==> src/rtl/vend_pkg.sv <==
// vend_pkg: shared constants for the vend dispense sequencer.
//  - FSM state encoding (IDLE, MOTOR, GAP, COIN, FAULT)
//  - change-code constants CHG_R0/R5/R10/R15 (code value == number of 5 tk coins)
//  - coin value and product price expressed in coins
// Optional feature macro used by the top: REFUND_ON_FAULT_EN.
package vend_pkg;

  localparam logic [2:0] ST_IDLE  = 3'd0;
  localparam logic [2:0] ST_MOTOR = 3'd1;
  localparam logic [2:0] ST_GAP   = 3'd2;
  localparam logic [2:0] ST_COIN  = 3'd3;
  localparam logic [2:0] ST_FAULT = 3'd4;

  localparam logic [1:0] CHG_R0  = 2'b00;
  localparam logic [1:0] CHG_R5  = 2'b01;
  localparam logic [1:0] CHG_R10 = 2'b10;
  localparam logic [1:0] CHG_R15 = 2'b11;

  localparam int COIN_TK     = 5;
  localparam int PRICE_COINS = 3;

endpackage

==> src/rtl/vend_dispense_seq_if.sv <==
// vend_dispense_seq_if: command channel from the vending FSM into the sequencer.
//  vend_valid  command present (driven by master)
//  vend_ready  sequencer can accept (driven by slave)
//  vend_buy    1 = dispense one product
//  vend_chg    change code, 0..3 coins of 5 tk
// Handshake: a command transfers on the rising clock edge where vend_valid and
// vend_ready are both 1. vend_buy/vend_chg are only sampled on that edge;
// vend_valid while vend_ready=0 has no effect, and nothing is queued.
interface vend_dispense_seq_if;
  logic       vend_valid;
  logic       vend_ready;
  logic       vend_buy;
  logic [1:0] vend_chg;

  modport master (output vend_valid, output vend_buy, output vend_chg, input vend_ready);
  modport slave  (input vend_valid, input vend_buy, input vend_chg, output vend_ready);
endinterface

==> src/rtl/vend_timeout_timer.sv <==
// vend_timeout_timer: stall timer shared by the motor and hopper phases.
// Ports:
//  clock, reset  system clock, synchronous active-high reset
//  clear         restart from zero (asserted on every FSM state change)
//  enable        count this cycle (phase that can stall is active)
//  limit         value of the count on the last allowed cycle
//  expired       count has reached limit while enabled
// The count saturates at limit so a stalled phase cannot wrap and miss expiry.
module vend_timeout_timer #(
  parameter int TW = 10
) (
  input  logic          clock,
  input  logic          reset,
  input  logic          clear,
  input  logic          enable,
  input  logic [TW-1:0] limit,
  output logic          expired
);

  logic [TW-1:0] count_q, count_d;

  always_comb begin
    count_d = count_q;
    if (clear) begin
      count_d = '0;
    end else if (enable && (count_q != limit)) begin
      count_d = count_q + TW'(1);
    end
  end

  always_ff @(posedge clock) begin
    if (reset) count_q <= '0;
    else       count_q <= count_d;
  end

  assign expired = enable && (count_q == limit);

endmodule

==> src/rtl/vend_dispense_seq.sv <==
// vend_dispense_seq: runs the product motor for one vend command, then pays
// change as 5 tk coins, one hopper handshake per coin. Stalls are timed out.
// Ports:
//  clock, reset  system clock, synchronous active-high reset
//  vend          command channel (slave side of vend_dispense_seq_if)
//  motor_on      drive product motor            motor_done  drop sensor (level)
//  coin_req      request one coin               coin_ack    coin ejected (pulse)
//  busy          not IDLE                       fault       sticky, reset clears
//  vend_count    products dispensed (wraps)     state_o     FSM state (debug)
// Macro REFUND_ON_FAULT_EN: a motor timeout refunds the price in coins and the
// block keeps running; without it a motor timeout parks the block in FAULT.
module vend_dispense_seq
  import vend_pkg::*;
#(
  parameter int MOTOR_TIMEOUT  = 1000,
  parameter int HOPPER_TIMEOUT = 500,
  parameter int TW             = 10
) (
  input  logic                      clock,
  input  logic                      reset,
  vend_dispense_seq_if.slave        vend,
  output logic                      motor_on,
  input  logic                      motor_done,
  output logic                      coin_req,
  input  logic                      coin_ack,
  output logic                      busy,
  output logic                      fault,
  output logic [7:0]                vend_count,
  output logic [2:0]                state_o
);

  localparam logic [TW-1:0] MOTOR_LIM  = TW'(MOTOR_TIMEOUT - 1);
  localparam logic [TW-1:0] HOPPER_LIM = TW'(HOPPER_TIMEOUT - 1);

  logic [2:0]    state_q, state_d;
  logic [2:0]    owed_q, owed_d;      // coins still to pay, up to 3 change + 3 refund
  logic [7:0]    count_q, count_d;
  logic          fault_q, fault_d;
  logic          accept;
  logic          tmr_expired;
  logic [TW-1:0] tmr_limit;

  assign vend.vend_ready = (state_q == ST_IDLE) && !reset;
  assign accept          = vend.vend_valid && vend.vend_ready;

  assign tmr_limit = (state_q == ST_MOTOR) ? MOTOR_LIM : HOPPER_LIM;

  vend_timeout_timer #(.TW(TW)) u_timer (
    .clock   (clock),
    .reset   (reset),
    .clear   (state_d != state_q),
    .enable  ((state_q == ST_MOTOR) || (state_q == ST_COIN)),
    .limit   (tmr_limit),
    .expired (tmr_expired)
  );

  always_comb begin
    state_d = state_q;
    owed_d  = owed_q;
    count_d = count_q;
    fault_d = fault_q;
    case (state_q)
      ST_IDLE: begin
        if (accept) begin
          owed_d = {1'b0, vend.vend_chg};
          // Change-only commands pass through GAP so coin_req timing matches
          // the post-motor path.
          if (vend.vend_buy)                 state_d = ST_MOTOR;
          else if (vend.vend_chg != CHG_R0)  state_d = ST_GAP;
        end
      end
      ST_MOTOR: begin
        // Sensor is checked before the timer so a drop on the last cycle counts.
        if (motor_done) begin
          count_d = count_q + 8'd1;
          state_d = ST_GAP;
        end else if (tmr_expired) begin
          fault_d = 1'b1;
`ifdef REFUND_ON_FAULT_EN
          owed_d  = owed_q + 3'(PRICE_COINS);
          state_d = ST_GAP;
`else
          state_d = ST_FAULT;
`endif
        end
      end
      ST_GAP: begin
        state_d = (owed_q != 3'd0) ? ST_COIN : ST_IDLE;
      end
      ST_COIN: begin
        if (coin_ack) begin
          owed_d  = owed_q - 3'd1;
          state_d = ST_GAP;
        end else if (tmr_expired) begin
          fault_d = 1'b1;
          state_d = ST_FAULT;
        end
      end
      ST_FAULT: begin
        state_d = ST_FAULT;
      end
      default: begin
        state_d = ST_IDLE;
      end
    endcase
  end

  always_ff @(posedge clock) begin
    if (reset) begin
      state_q <= ST_IDLE;
      owed_q  <= 3'd0;
      count_q <= 8'd0;
      fault_q <= 1'b0;
    end else begin
      state_q <= state_d;
      owed_q  <= owed_d;
      count_q <= count_d;
      fault_q <= fault_d;
    end
  end

  assign motor_on   = (state_q == ST_MOTOR);
  assign coin_req   = (state_q == ST_COIN);
  assign busy       = (state_q != ST_IDLE);
  assign fault      = fault_q;
  assign vend_count = count_q;
  assign state_o    = state_q;

endmodule

==> src/flat_wrapper.sv <==
// flat-port wrapper written by rule: the top's interface ports become plain ports
module vend_dispense_seq_flat import vend_pkg::*;
#(
  parameter int MOTOR_TIMEOUT  = 1000,
  parameter int HOPPER_TIMEOUT = 500,
  parameter int TW             = 10
)
  (clock, reset, motor_on, motor_done, coin_req, coin_ack, busy, fault, vend_count, state_o, vend_vend_valid, vend_vend_buy, vend_vend_chg, vend_vend_ready);
  vend_dispense_seq_if vend_i ();
  input  logic clock;
  input  logic reset;
  output logic motor_on;
  input  logic motor_done;
  output logic coin_req;
  input  logic coin_ack;
  output logic busy;
  output logic fault;
  output logic [7:0] vend_count;
  output logic [2:0] state_o;
  input wire logic [$bits(vend_i.vend_valid)-1:0] vend_vend_valid;
  input wire logic [$bits(vend_i.vend_buy)-1:0] vend_vend_buy;
  input wire logic [$bits(vend_i.vend_chg)-1:0] vend_vend_chg;
  output wire logic [$bits(vend_i.vend_ready)-1:0] vend_vend_ready;
  assign vend_i.vend_valid = vend_vend_valid;
  assign vend_i.vend_buy = vend_vend_buy;
  assign vend_i.vend_chg = vend_vend_chg;
  assign vend_vend_ready = vend_i.vend_ready;
  vend_dispense_seq #(.MOTOR_TIMEOUT(MOTOR_TIMEOUT), .HOPPER_TIMEOUT(HOPPER_TIMEOUT), .TW(TW)) u_core (.clock(clock), .reset(reset), .vend(vend_i), .motor_on(motor_on), .motor_done(motor_done), .coin_req(coin_req), .coin_ack(coin_ack), .busy(busy), .fault(fault), .vend_count(vend_count), .state_o(state_o));
endmodule
==> config.mk <==
export PLATFORM = asap7
export DESIGN_NAME = vend_dispense_seq_flat
export DESIGN_NICKNAME = d
export VERILOG_FILES = /design/src/rtl/vend_pkg.sv /design/src/rtl/vend_dispense_seq_if.sv /design/src/rtl/vend_timeout_timer.sv /design/src/rtl/vend_dispense_seq.sv /design/src/flat_wrapper.sv
export SDC_FILE = /design/constraint.sdc
export NUM_CORES = 1
export LEC_CHECK = 0
export ABC_AREA = 1
export BUFFER_PORTS_ARGS = -buffer_cell BUFx4_ASAP7_75t_R
export CORE_ASPECT_RATIO = 1.5
export CORE_MARGIN = 0.5
export CORE_UTILIZATION = 35
export CORNER = TC
export CTS_CLUSTER_DIAMETER = 5
export DETAILED_ROUTE_END_ITERATION = 7
export PLACE_DENSITY_LB_ADDON = 0.15
export REMOVE_ABC_BUFFERS = 1
export SYNTH_ARGS = -nofsm -noshare
export SYNTH_HDL_FRONTEND = slang
export SYNTH_HIERARCHICAL = 1
export SYNTH_MINIMUM_KEEP_SIZE = 0
export SYNTH_SLANG_ARGS = --single-unit
==> constraint.sdc <==
# times in ps, capacitances in fF
create_clock -name clock -period 410 [get_ports clock]
set_clock_uncertainty 5 [all_clocks]
set_input_delay 20.5 -clock clock [delete_from_list [all_inputs] [get_ports clock]]
set_output_delay 20.5 -clock clock [all_outputs]
set_load 2 [all_outputs]
==> results of run 1 <==
cells in the mapped netlist, types with 2 or more instances:
cell,instances
OR3x1,2
NOR3x1,4
NOR2x2,6
AOI21x1,12
NAND3x2,2
AND2x2,7
AOI22x1,3
NAND2x2,5
AND3x1,6
AND3x2,2
BUFx6f,4
XOR2x1,3
XOR2x2,11
XNOR2x1,2
DFFHQNx1,25
AND4x1,3
XNOR2x2,2
NAND2x1,31
OA211x2,2
NOR2x1,23
NAND3x1,5
AO21x1,8
INVx1,36
OAI21x1,18
OA21x2,5
INVx2,3
stage by stage:
| stage | power, uW | hold slack, ps | utilization [%] | area (um^2) |
|---|---|---|---|---|
| floorplan | 109 | 10.2 | - | 29.2 |
| global placement | 118 | 47.6 | 42.4 | 34.7 |
| detailed placement | 118 | 47.4 | 42.4 | 34.7 |
| CTS | 179 | 0.993 | 43.5 | 35.6 |
| global route | 183 | 0.215 | 43.5 | 35.6 |
| finish | 177 | 2.27 | 43.5 | 35.6 |
worst reg2reg max path, delay by kind of cell (launching register included):
kind / cells / stage delay [ps]
simple gates: 8 / 164
compound gates: 3 / 57
flops: 1 / 65
buf+inv: 2 / 47
xor+xnor: 1 / 43
cell families (layout without fill, tap and decap cells):
group | count (synthesis) | count (layout) | share of synthesized area, %
flops | 25 | 25 | 24.9
buf+inv | 46 | 78 | 8.75
compound gates | 50 | 50 | 19.4
other cells | 2 | 16 | 0.298
simple gates | 99 | 99 | 36.5
xor+xnor | 18 | 18 | 10.1
what timing repair did:
item,CTS,global route
setup buffers,0,0
endpoints found under the hold margin,5,0
hold buffers,2,0
cell type report:
type	instances	share of cell area (%)
clock buffers	4	2.09
inverters	40	5.12
multi-input cells	167	54.4
flip-flops and latches	25	20.5
well taps	82	6.72
tie cells	16	1.97
repair buffers	34	9.21
registers in the layout, summed over array words and instances, names as in the netlist:
signal,count
u_core/fault,1
u_core/owed_q,3
u_core/state_o,3
u_core/u_timer/count_q,10
u_core/vend_count,8
worst paths after layout:
path,start,end,cells past startpoint
setup / recovery,u_core/state_o[2],u_core/u_timer/count_q[0],14
hold / removal,vend_vend_chg[0],u_core/owed_q[0],4
setup reg to reg,u_core/state_o[2],u_core/u_timer/count_q[0],14
hold reg to reg,u_core/vend_count[2],u_core/vend_count[2],1
per-layer routing:
| layer | GRT usage [%] | up-vias | wire [um] |
|---|---|---|---|
| M3 | 15.9 | 39 | 292 |
| M6 | 0 | 0 | 0 |
| M2 | 12.9 | 1026 | 185 |
| M7 | 0 | - | 0 |
| M4 | 1.37 | 14 | 18 |
| M1 | - | 824 | - |
| M5 | 1.99 | 0 | 12 |
power by group through the flow:
stage | Combinational, uW | Sequential, uW | Clock [uW]
after floorplan | 29.9 | 78.6 | 0
after global placement | 40.3 | 77.9 | 0
after detailed placement | 40.3 | 77.9 | 0
after CTS | 40.7 | 74.7 | 63.6
after global routing | 42.6 | 74.7 | 65.8
final | 40.4 | 74.6 | 62.5
==> summary.md, run 1 <==
| Metric | Value |
|---|---|
| Status | `finished clean` |
| Main synth FF type | `DFFHQNx1` |
| Clk buf depth | `2` |
| Number of max-cap violations | `0` |
| DP Wirelength | `~430 um` |
| Final std cells w/o fill | `about 370` |
| Int Pwr | `128 uW` |
| Overall routing resource usage | `6.72%` |
| Reg-to-reg slack, setup | `roughly 19 ps` |
| Largest net degree at the start of global routing | `16` |
| Via count | `around 1,900` |
| Crit-path cells | `NAND2x2, NOR2x2, XOR2x2, AND4x1, AND4x1, INVx1, OAI21x1, NAND3x1, NOR3x1, OAI21x1, NOR2x1, BUFx3, OAI21x1, NOR2x2` |
| Crit Path Max Fanout | `5` |
| Worst-margin pin slew | `a little over 80 ps` |
| Ratio of cells with drive above 1 in the final layout | `30.4%` |
| # rows | `about 40` |
| Sw power | `approximately 50 uW` |
| Commonest non-fill, non-tap cell in the layout | `INVx1` |
| Drt drc | `0` |
| Vias per cell | `5.17` |
| Yosys warns | `34` |
| Area of the die | `103 um^2` |
| Flop pwr share | `42.1%` |
| RSZ-0062 raised after global routing | `false` |
| Combinational power share | `a little under a quarter` |
| Critical path arrival | `between 400 and 500 ps` |
| Placer congestion estimate | `between 0.5 and 0.6` |
| Avg Synthesized Cell Area | `~0.12 um^2` |
| Die outline height | `12.2 um` |
| Maximum vdd drop | `roughly 0.0020 V` |
| Commonest non-fill, non-tap cells in the layout | `INVx1, NAND2x1, BUFx4` |
| Die Span X | `~8.5 um` |
| Most frequent CP cell | `OAI21x1` |
| Crit path buf inv count | `2` |
| H-tree Lvls | `1` |
| CTS tree | `built` |
| Top delay family on crit path | `simple AND/OR/NAND/NOR gates` |
| CP Class | `register to register` |
| Post-synth top area share | `about a quarter` |
| Global-route wire length before repair | `approximately 860 um` |
| Sw frac | `~28%` |
| Dpl cells | `362` |
| Leak | `about 0.031 uW` |
| Critical Path End Type | `register` |
| Total CTS buffers | `3` |
| DRT Pass-1 Iters | `2` |
| Synth cell types | `36` |
| Post-route setup slack | `18.8 ps` |
| Vias in the first global route | `about 1,900` |
| Cell Area, Synth | `29.3 um^2` |
| Ranking of synthesized cells by area | `DFFHQNx1, NAND2x1, OAI21x1` |
| Clock root buffer | `BUFx4` |
| Total grt overflow | `0` |
| Reg area | `between 7 and 8 um^2` |
| Number of setup violations in the final report | `0` |
| Clock power frac | `a little over a third` |
| Final Hold Viols | `0` |
| Fin crit share | `between 90% and 100%` |
| PwrDens | `around 5000 nW/um^2` |
| Cells after synthesis | `240` |
| Avg WL per Cell | `about 1.4 um` |
| First DRT Iteration DRCs | `20` |
| Clk slew on worst S/H paths | `between 20 and 30 ps` |
| FMAX | `about 2.6 GHz` |
| Ant diodes | `0` |
| Max incr delay on CP | `between 60 and 70 ps` |
| Critical path's slowest cell | `DFFHQNx1` |
| Hold Path Class | `input pin to register` |
| CTS sink count | `25` |
| Ports | `24` |
| Max Slew Vio Count | `0` |
| Post-Route WL | `about 510 um` |
| Area Growth Syn to Fin | `21.4%` |
| Core area | `81.9 um^2` |
| Fillers | `approximately 450` |
| Buffers on Ports | `23` |
| Initial Util | `between 30% and 40%` |
| Worst endpoint required time | `about 450 ps` |
| Fin crit period | `approximately 390 ps` |
| Synthesized flop and latch total | `25` |
| Worst-Skew Late Latency | `around 56 ps` |
| Multi-input combinational cell area | `around 19 um^2` |
| Worst slew margin | `roughly 74%` |
| Critical Path Source Type | `register` |
| Ys async rst share | `0%` |
| Dpl ws | `roughly 17 ps` |
| Fin Setup TNS | `0 ps` |
| Yosys top cell by area | `DFFHQNx1` |
| Fin nets | `between 200 and 300` |
| Seq/Total Area, Yosys | `24.9%` |
| Post-CTS sizing | `0` |
| Detail Route Antenna Nets | `0` |
(Power assumes the default switching activity.)
==> run 2: changes to the inputs <==
Settings changed: CORE_UTILIZATION 35 to 45.
==> summary.md, run 2 (synthesis gave the netlist of run 1 again) <==
| Metric | Value |
|---|---|
| Status | `finished clean` |
| Worst slew margin | `75.0% (+0.79 points)` |
| Max Slew Vio Count | `0 (unchanged)` |
| Fin Setup TNS | `0 ps (unchanged)` |
| Commonest non-fill, non-tap cell in the layout | `INVx1` |
| Critical path arrival | `431 ps (about the same)` |
| Post-Route WL | `479 um (-5.7%)` |
| Die outline height | `10.9 um (-11%)` |
| Drt drc | `0 (unchanged)` |
| Final Hold Viols | `0 (unchanged)` |
| Vias per cell | `5.28 (+2.0%)` |
| Overall routing resource usage | `7.82% (+1.1 points)` |
| Avg WL per Cell | `1.32 um (-4.1%)` |
| DRT Pass-1 Iters | `2 (unchanged)` |
| Area of the die | `82.6 um^2 (-20%)` |
| Reg area | `7.29 um^2 (unchanged)` |
| Core area | `63.5 um^2 (-22%)` |
| Largest Register | `u_core/u_timer/count_q` |
| Clk slew on worst S/H paths | `50 ps (+21 ps)` |
| Hold Path Class | `input pin to register` |
| Worst-Skew Late Latency | `53 ps (-3 ps)` |
| Initial Util | `46.2% (+10 points)` |
| Max reg flops | `10 (unchanged)` |
| Fillers | `373 (-18%)` |
| Fin crit share | `96.9% (+1.5 points)` |
| Commonest non-fill, non-tap cells in the layout | `INVx1, NAND2x1, DFFHQNx1` |
| Critical Path Source Type | `register` |
| Total grt overflow | `0 (unchanged)` |
| Global-route wire length before repair | `826 um (-3.5%)` |
| Via count | `1,910 (+0.37%)` |
| Vias in the first global route | `1,925 (+0.052%)` |
| Dpl cell area | `34.6 um^2 (-0.34%)` |
| Number of max-cap violations | `0 (unchanged)` |
| Worst-margin pin slew | `79.9 ps (-2.54 ps)` |
| Die Span X | `7.59 um (-10%)` |
| Maximum vdd drop | `0.00165 V (-16%)` |
| Worst endpoint required time | `443 ps (-6 ps)` |
| Buffers on Ports | `23 (unchanged)` |
| CTS sink count | `25 (unchanged)` |
| Fin nets | `299 (+1.4%)` |
| H-tree Lvls | `1 (unchanged)` |
| Cell area after layout | `35.3 um^2 (-0.78%)` |
| Area Growth Syn to Fin | `20.5%` |
| # rows | `36 (-12%)` |
| Clock root buffer | `BUFx2` |
| DP Wirelength | `403 um (-5.8%)` |
| Dpl ws | `2.48 ps (-15.0 ps)` |
| Detail Route Antenna Nets | `0 (unchanged)` |
| Ports | `24 (unchanged)` |
| Post-route setup slack | `12.8 ps (-5.95 ps)` |
| Largest net degree at the start of global routing | `17 (+1)` |
| Total CTS buffers | `3 (unchanged)` |
| Leak | `0.0312 uW (-0.16%)` |
| Crit Path Max Fanout | `5 (unchanged)` |
| PwrDens | `4290 nW/um^2 (-14%)` |
| Ratio of cells with drive above 1 in the final layout | `32.4% (+2.0 points)` |
| WHS | `8.42 ps (+6.15 ps)` |
| Fin crit period | `397 ps (+5.95 ps)` |
| FMAX | `2.52 GHz (-1.5%)` |
| Multi-input combinational cell area | `19.4 um^2 (+0.30%)` |
| Tot Pwr | `151 uW (-15%)` |
| Ant diodes | `0 (unchanged)` |
| CP Class | `register to register` |
| Clk buf depth | `2 (unchanged)` |
| Critical Path End Type | `register` |
| First DRT Iteration DRCs | `7 (-65%)` |
| CTS tree | `built` |
| Number of setup violations in the final report | `0 (unchanged)` |
| Placer congestion estimate | `0.537 (-0.59%)` |
-- run 2: changes by cell type in the layout (fill, tap and decap cells not counted), moves of 2 or more --
cell | previous run | this run
BUFx2 | 2 | 6
BUFx3 | 9 | 12
BUFx4 | 26 | 23
INVx1 | 36 | 34
INVx2 | 3 | 5
-- run 2: cell type report --
class / instances / share of cell area, %
well taps: 72 / 5.94
clock inverters: 1 / 0.330
repair buffers: 38 / 10.2
clock buffers: 3 / 0.619
inverters: 40 / 5.24
flip-flops and latches: 25 / 20.6
tie cells: 16 / 1.98
multi-input cells: 167 / 55.0
-- run 2: final timing paths --
kind	slack (ps)	from	depth (start not counted)	end
max	13	u_core/state_o[2]	14	u_core/u_timer/count_q[3]
min	8	vend_vend_chg[1]	4	u_core/owed_q[1]
max reg2reg	13	u_core/state_o[2]	14	u_core/u_timer/count_q[3]
min reg2reg	47	u_core/vend_count[2]	1	u_core/vend_count[2]
-- run 2: metrics by stage --
step | util (%) | instances
floorplan | - | 248
global placement | 54.5 | 354
detailed placement | 54.5 | 354
CTS | 55.4 | 361
global route | 55.6 | 362
finish | 55.6 | 362
-- run 2: repair_timing --
item                                    CTS  global route
endpoints found under the setup margin    7             8
gates cloned                              0             0
resized for setup                         0             3
pin swaps                                 0             4
hold buffers                              2             1
setup buffers                             1             0
hold endpoints to repair                  5             1
-- run 2: critical path, cell delays in order (launching register included) --
cell,delay [ps]
DFFHQNx1,72
NAND2x2,19
NOR2x2,17
XOR2x2,43
AND4x1,32
AND4x1,38
INVx2,14
OAI21x1,20
NAND3x1,17
NOR3x1,15
OAI21x1,15
NOR2x2,19
BUFx3,26
OAI21x1,13
AOI21x1,14
-- run 2: per-layer routing --
metal	routed length (um)	vias to the layer above	GRT usage, %	share of wire (%)
M1	-	833	-	-
M7	0	-	0	0
M4	21	11	1.62	4.4
M6	0	0	0	0
M3	277	56	18.6	58
M5	8	0	2.14	1.7
M2	172	1010	15.0	36
-- run 2: where the power goes --
part	leakage, uW	internal [uW]	switching [uW]
logic	0.0253	17.7	24.5
clock network	0.000358	9.47	25.2
registers	0.00549	73.4	1.04
total	0.0312	101	50.8
==> run 3: changes to the inputs <==
Settings changed: ABC_AREA 1 to not set, CTS_CLUSTER_SIZE set to 8, HOLD_SLACK_MARGIN set to 5.0.
==> summary.md, run 3 <==
| Metric | Value |
|---|---|
| Status | `complete, but fails checks` |
| Failing checks | `setup timing` |
| PwrDens | `4670 nW/um^2 (+9.0%)` |
| Fin nets | `256 (-14%)` |
| RSZ-0062 raised after global routing | `true` |
| Cell area after layout | `30.5 um^2 (-14%)` |
| Reg area | `7.29 um^2 (unchanged)` |
| Critical path arrival | `484 ps (+54 ps)` |
| Worst-Skew Late Latency | `51 ps (-2 ps)` |
| Fillers | `282 (-24%)` |
| Finished Core Util | `59.9% (+4.3 points)` |
| Int Pwr | `105 uW (+4.0%)` |
| Post-route setup slack | `-38.0 ps (-50.8 ps)` |
| Vias per cell | `5.96 (+13%)` |
| H-tree Lvls | `1 (unchanged)` |
| Avg WL per Cell | `1.52 um (+15%)` |
| Global-route wire length before repair | `793 um (-4.0%)` |
| Dpl cells | `302 (-15%)` |
| Synth cell types | `40 (+11%)` |
| Via count | `1,855 (-2.9%)` |
| Ys async rst share | `0% (unchanged)` |
| Total grt overflow | `0 (unchanged)` |
| Max reg flops | `10 (unchanged)` |
| Reg-to-reg slack, setup | `-38 ps (-51 ps)` |
| Ant diodes | `0 (unchanged)` |
| Critical Path Source Type | `register` |
| Commonest non-fill, non-tap cell in the layout | `INVx1` |
| Commonest non-fill, non-tap cells in the layout | `INVx1, DFFHQNx1, BUFx4, BUFx3` |
| Worst setup endpoint | `u_core/u_timer/count_q[1]` |
| Crit Path Max Fanout | `8 (+3)` |
| Multi-input combinational cell area | `14.1 um^2 (-27%)` |
| Largest Register | `u_core/u_timer/count_q` |
| Cells after synthesis | `192 (-20%)` |
| Ranking of synthesized cells by area | `DFFHQNx1, XNOR2x2, INVx1` |
| Number of max-cap violations | `0 (unchanged)` |
| Ports | `24 (unchanged)` |
| Final Hold Viols | `0 (unchanged)` |
| CP Class | `register to register` |
| First DRT Iteration DRCs | `30 (+23)` |
| Worst Reg2Reg Path Length in Cells | `14 (unchanged)` |
| Post-Route WL | `473 um (-1.3%)` |
| Fin Setup TNS | `-339 ps (-339 ps)` |
| Final std cells w/o fill | `311 (-14%)` |
| Synthesized flop and latch total | `25 (unchanged)` |
| Largest net degree at the start of global routing | `15 (-2)` |
| Cell Area, Synth | `23.9 um^2 (-18%)` |
| Max Slew Vio Count | `0 (unchanged)` |
| Dpl cell area | `29.6 um^2 (-14%)` |
| Leak | `0.0301 uW (-3.5%)` |
| Die outline height | `9.93 um (-8.8%)` |
| Buffers on Ports | `23 (unchanged)` |
| Sw frac | `26.5% (-7.1 points)` |
| Combinational power share | `19.4% (-8.5 points)` |
| Ratio of cells with drive above 1 in the final layout | `40.9% (+8.5 points)` |
| Area of the die | `69.0 um^2 (-16%)` |
| Clk buf depth | `2 (unchanged)` |
| Placer congestion estimate | `0.514 (-4.3%)` |
| Flop pwr share | `51.7% (+2.5 points)` |
| Hold Path Class | `input pin to register` |
| DP Wirelength | `372 um (-7.9%)` |
| Die Span X | `6.95 um (-8.4%)` |
| Vias in the first global route | `1,869 (-2.9%)` |
| Area Growth Syn to Fin | `27.4%` |
| Yosys warns | `34 (unchanged)` |
| CTS sink count | `25 (unchanged)` |
| FMAX | `2.23 GHz (-11%)` |
| Worst slew margin | `77.0% (+2.0 points)` |
| Clock power frac | `28.9% (+6.0 points)` |
| Overall routing resource usage | `8.89% (+1.1 points)` |
| Fin crit share | `109% (+12 points)` |
| Fin crit period | `448 ps (+50.8 ps)` |
| Drt drc | `0 (unchanged)` |
| Seq/Total Area, Yosys | `30.5% (+5.6 points)` |
| Most instantiated library cell after synthesis | `INVx1` |
| Avg Synthesized Cell Area | `0.125 um^2 (+1.9%)` |
| Maximum vdd drop | `0.00359 V (+120%)` |
| Total CTS buffers | `3 (unchanged)` |
| DRT Pass-1 Iters | `4 (+2)` |
| Critical Path End Type | `register` |
| # rows | `32 (-11%)` |
| FF-to-FF End | `u_core/u_timer/count_q[1]` |
| Clock root buffer | `BUFx2` |
| Worst endpoint required time | `446 ps (+3 ps)` |
| Main synth FF type | `DFFHQNx1` |
| Number of setup violations in the final report | `10 (+10)` |
| Commonest cells in the netlist | `INVx1, DFFHQNx1, AND3x1, OR4x1, XNOR2x2` |
| Yosys top cell by area | `DFFHQNx1` |
| Initial Util | `47.0% (+0.85 points)` |
| Post-synth top area share | `30.5% (+5.6 points)` |
| CTS tree | `built` |
| Detail Route Antenna Nets | `0 (unchanged)` |
| Dpl ws | `-41.4 ps (-43.9 ps)` |
| Reg2Reg Launch Point | `u_core/state_o[2]` |
| Clk slew on worst S/H paths | `45 ps (-5 ps)` |
| Crit. Startpoint | `u_core/state_o[2]` |
| Sw power | `37.7 uW (-26%)` |
| Worst-margin pin slew | `73.7 ps (-6.24 ps)` |
| Core area | `50.9 um^2 (-20%)` |
run 3: cell count changes in the layout (fill, tap and decap cells not counted), sizes merged, moves of 5 or more:
| cell | change |
|---|---|
| AO32 | +5 |
| AOI21 | -6 |
| BUF | +13 |
| INV | -7 |
| NAND2 | -29 |
| NAND3 | -6 |
| NOR2 | -22 |
| OAI21 | -15 |
| OR2 | +5 |
| OR3 | +6 |
| OR4 | +10 |
| TIEHI | -7 |
| XNOR2 | +7 |
| XOR2 | -12 |
run 3: through the flow:
stage               total power, uW  hold WS (ps)
CTS                             142          9.71
global route                    145          8.96
floorplan                      93.7          10.2
detailed placement              103          48.6
finish                          142          9.59
global placement                103          48.1
run 3: cell type report:
type,count,share of cell area (%)
Clock buffer,4,1.39
Sequential cell,25,23.9
Tie cell,9,1.29
Tap cell,64,6.12
Multi-Input combinational cell,125,46.4
Inverter,34,5.36
Timing Repair Buffer,50,15.5
run 3: how the worst min path moves through the flow:
stage	startpoint	endpoint	slack (ps)	depth (start not counted)
finish	vend_vend_buy	u_core/state_o[0]	10	4
global route	vend_vend_buy	u_core/state_o[0]	9	4
CTS	vend_vend_buy	u_core/state_o[0]	10	4
detailed placement	reset	u_core/state_o[0]	49	2
global placement	reset	u_core/state_o[0]	48	2
floorplan	reset	u_core/fault	10	1
run 3: logic make-up after synthesis:
logic type	Yosys count	synth area share (%)
other	2	0.366
AOI/OAI and AO/OA	41	20.7
xor gates and xnor gates	13	8.72
and+or+nand+nor	71	29.7
buffers and inverters	40	10.0
DFF	25	30.5
run 3: power groups by stage:
stage                     clock (uW)  combinational (uW)  sequential, uW
after detailed placement           0                26.6            76.9
after global routing            42.9                28.7            73.6
after CTS                       41.4                27.4            73.5
after floorplan                    0                16.0            77.7
after global placement             0                26.4            76.9
final                           41.2                27.6            73.5
run 3: layer usage:
metal	part of all wire, %	GRT usage (%)	routed length, um	up-vias
M1	-	-	-	771
M7	0	0	0	-
M4	5.9	1.63	28	13
M6	0	0	0	0
M5	1.5	2.23	7	0
M2	34	16.5	162	975
M3	58	21.9	275	96
run 3: timing repair:
item                                   CTS  global route
pin swaps                                7             1
endpoints found under the hold margin    7             0
setup buffers                            1             1
resized for setup                        1             0
setup endpoints to repair               10            10
hold buffers                             3             0
run 3: critical path: stages (launching register included):
cell and delay (ps):
DFFHQNx1 72, INVx4 10, OR3x2 39, INVx2 11, XNOR2x2 35, OR4x1 40
NOR3x1 17, AND2x2 25, INVx2 8, OR3x1 32, AO32x1 34, AO221x1 34
NOR2x1 21, BUFx6f 25, OA211x2 27
